[config.mk]
export PLATFORM = ihp-sg13g2
export DESIGN_NAME = aes_encryption_iter
export DESIGN_NICKNAME = d
export VERILOG_FILES = /design/src/rtl/aes_encryption_iter.sv
export SDC_FILE = /design/constraint.sdc
export NUM_CORES = 2
export LEC_CHECK = 0
export ABC_AREA = 1
export BUFFER_PORTS_ARGS = -buffer_cell sg13g2_buf_4
export CORE_MARGIN = 22
export CORE_UTILIZATION = 40
export CTS_CLUSTER_SIZE = 7
export DETAILED_ROUTE_END_ITERATION = 8
export PLACE_DENSITY = 0.52
export SETUP_SLACK_MARGIN = 0.15
export SYNTH_ARGS = -nofsm -noshare
export SYNTH_HDL_FRONTEND = slang
export SYNTH_SLANG_ARGS = --single-unit
[constraint.sdc]
create_clock -name CLK -period 2.3 [get_ports CLK]
set_input_delay 0.115 -clock CLK [delete_from_list [all_inputs] [get_ports CLK]]
set_output_delay 0.115 -clock CLK [all_outputs]
set_load 0.005 [all_outputs]
[src/rtl/aes_encryption_iter.sv]
// Iterative AES encryption core: one state register reused across rounds, with round
// keys fetched combinationally from an external key schedule addressed by Round_Number.
module aes_encryption_iter #(
  parameter int BLOCK_LENGTH = 128,
  parameter int NR           = 10
) (
  input  logic                    CLK,
  input  logic                    RST,
  input  logic                    Start,
  input  logic [BLOCK_LENGTH-1:0] PT_In,
  input  logic [BLOCK_LENGTH-1:0] K_i,
  output logic [3:0]              Round_Number,
  output logic [BLOCK_LENGTH-1:0] CT,
  output logic                    Valid,
  output logic                    Busy
);

  typedef enum logic [1:0] {IDLE, ROUND, FINAL} fsm_e;

  localparam logic [3:0] LAST_ROUND = 4'(NR);

  localparam logic [0:255][7:0] SBOX = {
    128'h637c777bf26b6fc53001672bfed7ab76, 128'hca82c97dfa5947f0add4a2af9ca472c0,
    128'hb7fd9326363ff7cc34a5e5f171d83115, 128'h04c723c31896059a071280e2eb27b275,
    128'h09832c1a1b6e5aa0523bd6b329e32f84, 128'h53d100ed20fcb15b6acbbe394a4c58cf,
    128'hd0efaafb434d338545f9027f503c9fa8, 128'h51a3408f929d38f5bcb6da2110fff3d2,
    128'hcd0c13ec5f974417c4a77e3d645d1973, 128'h60814fdc222a908846eeb814de5e0bdb,
    128'he0323a0a4906245cc2d3ac629195e479, 128'he7c8376d8dd54ea96c56f4ea657aae08,
    128'hba78252e1ca6b4c6e8dd741f4bbd8b8a, 128'h703eb5664803f60e613557b986c11d9e,
    128'he1f8981169d98e949b1e87e9ce5528df, 128'h8ca1890dbfe6426841992d0fb054bb16
  };

  function automatic logic [7:0] xtime(input logic [7:0] b);
    return {b[6:0], 1'b0} ^ (b[7] ? 8'h1b : 8'h00);
  endfunction

  fsm_e                    fsm_q, fsm_d;
  logic [3:0]              cnt_q, cnt_d;
  logic [BLOCK_LENGTH-1:0] state_q, state_d;
  logic [BLOCK_LENGTH-1:0] ct_q, ct_d;
  logic                    valid_q, valid_d;

  logic [127:0] sub_bytes, shift_rows, mix_cols;

  // Byte 0 is the MSB; byte index = 4*column + row, column-major as in FIPS-197.
  genvar gi;
  generate
    for (gi = 0; gi < 16; gi++) begin : g_byte
      localparam int COL = gi / 4;
      localparam int ROW = gi % 4;
      localparam int SRC = 4 * ((COL + ROW) % 4) + ROW;
      assign sub_bytes[127-8*gi -: 8]  = SBOX[state_q[127-8*gi -: 8]];
      assign shift_rows[127-8*gi -: 8] = sub_bytes[127-8*SRC -: 8];
    end
    for (gi = 0; gi < 4; gi++) begin : g_col
      logic [7:0] a0, a1, a2, a3;
      assign {a0, a1, a2, a3} = shift_rows[127-32*gi -: 32];
      assign mix_cols[127-32*gi -: 32] = {
        xtime(a0) ^ xtime(a1) ^ a1 ^ a2 ^ a3,
        a0 ^ xtime(a1) ^ xtime(a2) ^ a2 ^ a3,
        a0 ^ a1 ^ xtime(a2) ^ xtime(a3) ^ a3,
        xtime(a0) ^ a0 ^ a1 ^ a2 ^ xtime(a3)
      };
    end
  endgenerate

  always_comb begin
    fsm_d        = fsm_q;
    cnt_d        = cnt_q;
    state_d      = state_q;
    ct_d         = ct_q;
    valid_d      = 1'b0;
    Round_Number = 4'd0;
    Busy         = 1'b0;
    case (fsm_q)
      IDLE: begin
        if (Start) begin
          state_d = PT_In ^ K_i;
          cnt_d   = 4'd1;
          fsm_d   = ROUND;
        end
      end
      ROUND: begin
        Round_Number = cnt_q;
        Busy         = 1'b1;
        state_d      = mix_cols ^ K_i;
        cnt_d        = cnt_q + 4'd1;
        if (cnt_q == LAST_ROUND - 4'd1) begin
          fsm_d = FINAL;
        end
      end
      FINAL: begin
        Round_Number = LAST_ROUND;
        Busy         = 1'b1;
        ct_d         = shift_rows ^ K_i;
        valid_d      = 1'b1;
        cnt_d        = 4'd0;
        fsm_d        = IDLE;
      end
      default: begin
        cnt_d = 4'd0;
        fsm_d = IDLE;
      end
    endcase
  end

  always_ff @(posedge CLK or negedge RST) begin
    if (!RST) begin
      fsm_q   <= IDLE;
      cnt_q   <= 4'd0;
      state_q <= '0;
      ct_q    <= '0;
      valid_q <= 1'b0;
    end else begin
      fsm_q   <= fsm_d;
      cnt_q   <= cnt_d;
      state_q <= state_d;
      ct_q    <= ct_d;
      valid_q <= valid_d;
    end
  end

  assign CT    = ct_q;
  assign Valid = valid_q;

endmodule

---- Word level (Yosys, flattened, before mapping) ----
Memories as Yosys holds them, arrays and structs flattened.
Index checks and enable logic that the tools add are counted.
Widths: inputs -> output; s select.
operators by class
  muxes and demuxes ....................... 58
  reductions and logical operators ........ 5
  bitwise logic cells ..................... 99
  $add $sub $neg .......................... 1
  equality and inequality tests ........... 5
  $lt $le $gt $ge ......................... 16
operator list
  kind                 count
  $xor 8x8->8          64
  $xor 128x128->128    3
  $mux 8               32
  $pmux 128 s2         1
  $ge 9x9->1 const B   16
  $not 8->9            16
  $mux 128             1
  $xor 8x5->8          16
  $mux 5               16
  $pmux 4 s2           2
  $add 4x1->4 const B  1
  $eq 4x4->1 const B   1
  $mux 2               2
  $mux 4               1
  $ne 2x2->1 const B   2
  $pmux 2 s2           1
  $reduce_and 2->1     2
  $eq 2x1->1 const B   1
  $eq 2x2->1 const B   1
  $logic_not 2->1      1
  $mux 1               2
  $reduce_bool 2->1    1
  $reduce_or 2->1      1
storage, ports and cells
  memories ................................ 16
  bits in registers ....................... 263
  input bits .............................. 259
  ROM bits ................................ 32768
  logic and storage cells ................. 205
  output and inout port bits .............. 134
memory list
  name              words  bits a word  rd ports  clocked after memory_dff  wr ports  RTL line  RTL
  (no name shown)   256    8            1         0                         0         52        assign sub_bytes[127-8*gi -: 8] = SBOX[state_q[127-8*gi -: 8]];
  (no name shown)   256    8            1         0                         0         52
  (no name shown)   256    8            1         0                         0         52
  (no name shown)   256    8            1         0                         0         52
  (no name shown)   256    8            1         0                         0         52
  (no name shown)   256    8            1         0                         0         52
  10 more memories  n/a    n/a          n/a       n/a                       n/a       n/a

---- Longest topological paths before layout ----
  depth in word-level cells ............... 12
  gate-level depth with buffers ........... 29
  depth with buffers taken out ............ 25

---- Worst setup path after synthesis ----
Ideal clock, no wire load.
  path kind ............................... reg2reg
  start ................................... register state_q[49]
  end ..................................... register state_q[71]
  library setup time ...................... 0.117 ns
  path buffers ............................ 4
  stages on the path, launching flop included .. 23
  data required time ...................... 2.183 ns
  period minus slack after synthesis ...... 1.870 ns
  path slack .............................. 0.430 ns
  data arrival time ....................... 1.753 ns
  cells stage by stage .................... dfrbpq_1 -> buf_16 -> nand2_2 -> buf_8 -> nand2_2 -> buf_8 -> nor2_2 -> inv_4 -> nand2_2 -> nand2_2 -> a21oi_1 -> nor2_1 -> nor2_2 -> nand2b_2 -> nand2_2 -> buf_8 -> xnor2_1 -> xnor2_1 -> xnor2_1 -> nand2_2 -> nand3_1 -> nand3_1 -> nand2_2
on the way
  longest elaborated chain between the ends .. 9
ends and longest elaborated chain
  item                                       RTL line  RTL
  from (decl)                                39        logic [BLOCK_LENGTH-1:0] state_q, state_d;
  from (signal assigned)                     117       state_q <= state_d;
  $not 8->9 (not written as such)            52
  $mem_v2 256x8                              n/a
  $mux 8 (not written as such) (2 in a row)  52
  $xor 8x8->8 (3 in a row)                   62        xtime(a0) ^ a0 ^ a1 ^ a2 ^ xtime(a3)
  $xor 128x128->128                          86        state_d = mix_cols ^ K_i;
  $pmux 128 s2                               75        case (fsm_q)
Every way passes these cells. The select of a mux whose other input is x is not followed.
A chain may end at the register's enable or synchronous reset.

---- Final worst setup path ----
  start ................................... register state_q[32]
  end ..................................... register state_q[17]
on the way
  longest elaborated chain between the ends .. 7
ends and longest elaborated chain
  item                                       RTL line  RTL
  $not 8->9 (not written as such)            52
  $mem_v2 256x8                              n/a
  $mux 8 (not written as such) (2 in a row)  52
  $xor 8x8->8                                60        a0 ^ xtime(a1) ^ xtime(a2) ^ a2 ^ a3,
  $xor 128x128->128                          86
  $pmux 128 s2                               75
Every way passes these cells. The select of a mux whose other input is x is not followed.

==> metrics.csv <==
stage,metric,value,unit
global_routing,grt_pass1_wl,746000,microns
timing,slew_violations,0,
clock_tree,root_buffer,buf_16,
route,wl_per_cell,30.7,microns
logic_synthesis,synth.cell_area,0.136,sq mm
logic_synthesis,synthMuxAreaShare,0,
worst_setup_path,critPathKind,register to register,
route,num_vias,108317,
layout,fillers,21423,
timing,finalSetupTns,-4470,ps
floorplan,initial_utilization,0.403,
clock_tree,insertion_delay,340,ps
layout,layout-drive-gt1-share,0.251,
logic_synthesis,synth_comb_area_leader,simple AND/OR/NAND/NOR gates,
route,dr.first_iter.drc_count,11446,
global_routing,grt_overflow_total,0,
timing,whs,91.8,ps
status,violations,negative setup slack,
logic_synthesis,synth_cells,13345,
floorplan,tapCellCount,0,
clock_tree,cts_tree,built,
clock_tree,cts_sinks,263,
worst_setup_path,endpoint_kind,register,
route,wl,520000,microns
floorplan,rows,153,
layout,area_growth,25.1,%
logic_synthesis,ys_ff_latch,263,
timing,hold_viol,0,
logic_synthesis,yosys.area_share.simple,0.521,
floorplan,die-area,0.393,sq mm
route,drt_pass1_iterations,5,
logic_synthesis,synth_cell_type_count,36,
worst_setup_path,cp_data_arrival_time,2660,ps
timing,finalCritPeriodShare,1.06,
worst_setup_path,crit_required,2520,ps
layout,final_cell_mix,"nand2_1 (3758), buf_1 (2832), nand3_1 (1580)",
logic_synthesis,synth_xor_area_frac,0.0470,
layout,finalCoreUtilization,0.505,
clock_tree,clk_pin_slew,30,ps
floorplan,fp.dieH,627,microns
timing,setup_ws,-146,ps
layout,multi_input_area,0.0998,sq mm
timing,fanout_violations,0,
floorplan,io_pins,393,
timing,timing.fmax,0.409,GHz
logic_synthesis,synth_fp_nets,13604,
timing,grt_setup_unrepaired,true,
logic_synthesis,ys_seq_area_frac,0.0949,
floorplan,fp.dieW,627,microns
clock_tree,clock_path_buffers,3,
timing,finClkSkew,37.3,ps
clock_tree,cts_buffers,48,
placed_design,portBuffers,392,
placed_design,gp_congestion,0.695,
global_routing,grt.total_usage,0.161,
timing,maxSlewHeadroom,0.843,
route,via_per_inst,6.40,
logic_synthesis,synth-compound-area-share,0.139,
placed_design,hpwlAfterDp,425000,microns
hold_path,hp-class,primary input to register,
route,postRouteAntennaNets,0,
timing,setup_viol,79,
logic_synthesis,synth_ff_type,dfrbpq_1,
flow_run,cap_violations,0,
timing,tightest_slew,394,ps
route,drc,0,
layout,nNetsFinal,17188,
global_routing,antenna_found_initial,0,
floorplan,core,0.337,sq mm
global_routing,grt_max_degree,9,
clock_tree,cts-htree-levels,3,
status,run_status,"complete, but fails checks",
logic_synthesis,yosys_warnings,1,
timing,final.min_clock_period,2450,ps
worst_setup_path,crit_fanout,5,
worst_setup_path,startpoint_type,register,
global_routing,grt_pass1_vias,101212,
logic_synthesis,synth_area_per_cell,10.2,sq um
layout,final_common_cell,nand2_1,
layout,regArea,0.0130,sq mm
-- registers in the layout, summed over array words and instances, names as in the netlist --
register	flops
state_q	128
cnt_q	4
fsm_q	2
Valid	1
CT	128
-- cell usage after synthesis (all sizes together) (19+ instances only) --
master	instances	area, sq um
and2	19	172
xor2	33	479
dfrbpq	263	12900
o21ai	711	6450
a22oi	40	434
nor2	1321	10800
inv	832	5710
nor3	130	1240
nor2b	103	953
xnor2	407	5910
buf	1178	21200
a21oi	1242	11600
nand3b	71	902
nand3	1580	14300
nand2	5125	39800
nand2b	220	2020
nand4	25	272
a21o	24	305
-- through the flow --
stage | instances | cell area [sq um] | setup slack [ps]
after floorplan | 13345 | 136000 | 430
after global placement | 15871 | 151000 | -467
after detailed placement | 15873 | 151000 | -451
after CTS | 16671 | 166000 | -106
after global routing | 16932 | 170000 | -311
final | 16935 | 170000 | -146
-- cell families (layout without fill, tap and decap cells) --
kind of cell           Yosys count  count (layout)
other                            0               3
XOR/XNOR                       440             440
AO/OA/AOI/OAI                 2024            2024
buffers and inverters         2010            5597
AND/OR/NAND/NOR               8608            8608
flip-flops                     263             263
-- final timing paths --
check,from,endpoint,slack [ps],cells past startpoint
setup reg to reg,state_q[32]$_DFFE_PN0P_,state_q[17]$_DFFE_PN0P_,-150,21
hold / removal,K_i[79],state_q[79]$_DFFE_PN0P_,90,4
max in group asynchronous,RST,state_q[67]$_DFFE_PN0P_,1350,4
min in group asynchronous,RST,CT[15]$_DFFE_PN0P_,240,2
setup / recovery,state_q[32]$_DFFE_PN0P_,state_q[17]$_DFFE_PN0P_,-150,21
hold reg to reg,CT[120]$_DFFE_PN0P_,CT[120]$_DFFE_PN0P_,290,2
-- cell type report --
| class | count | area share |
|---|---|---|
| timing repair buffer | 4712 | 0.288 |
| sequential | 263 | 0.0764 |
| antenna | 3 | 0.0000961 |
| clock buffer | 49 | 0.0131 |
| inverter | 832 | 0.0346 |
| multi-input combinational | 11072 | 0.587 |
| clock inverter | 4 | 0.000192 |
-- layer usage --
layer   vias to the layer above  GRT usage  routed length, microns  share of wire
Metal5                        -    0.00485                    8720          0.017
Metal4                      741     0.0322                   74100           0.14
Metal3                     9045      0.261                  227000           0.44
Metal2                    48769      0.360                  211000           0.41
Metal1                    49762          -                       -              -
-- critical path, cell delays in order (launching register included) --
cell and delay [ps]:
dfrbpq_2 210, buf_8 90, nor2_2 180, nor2_2 160, buf_8 110, buf_16 70, buf_16 70, o21ai_1 80
nand2_1 70, nand3_1 90, nand3_1 110, nand2b_1 90, nand2_2 90, buf_8 100, xnor2_1 150, xnor2_1 140
nand2_1 60, nand3_1 140, nand3_1 70, nand3_1 100, buf_4 110, nand2_2 30
-- what timing repair did --
item / in CTS / in global routing
pin swaps: 709 / 550
resized for setup: 1145 / 488
setup buffers: 592 / 258
hold endpoints to repair: 190 / 3
hold buffers: 153 / 3
setup endpoints to repair: 134 / 133
Power is not shown: default switching activity piles up to over one toggle a cycle in this logic, so the estimate is an artifact.
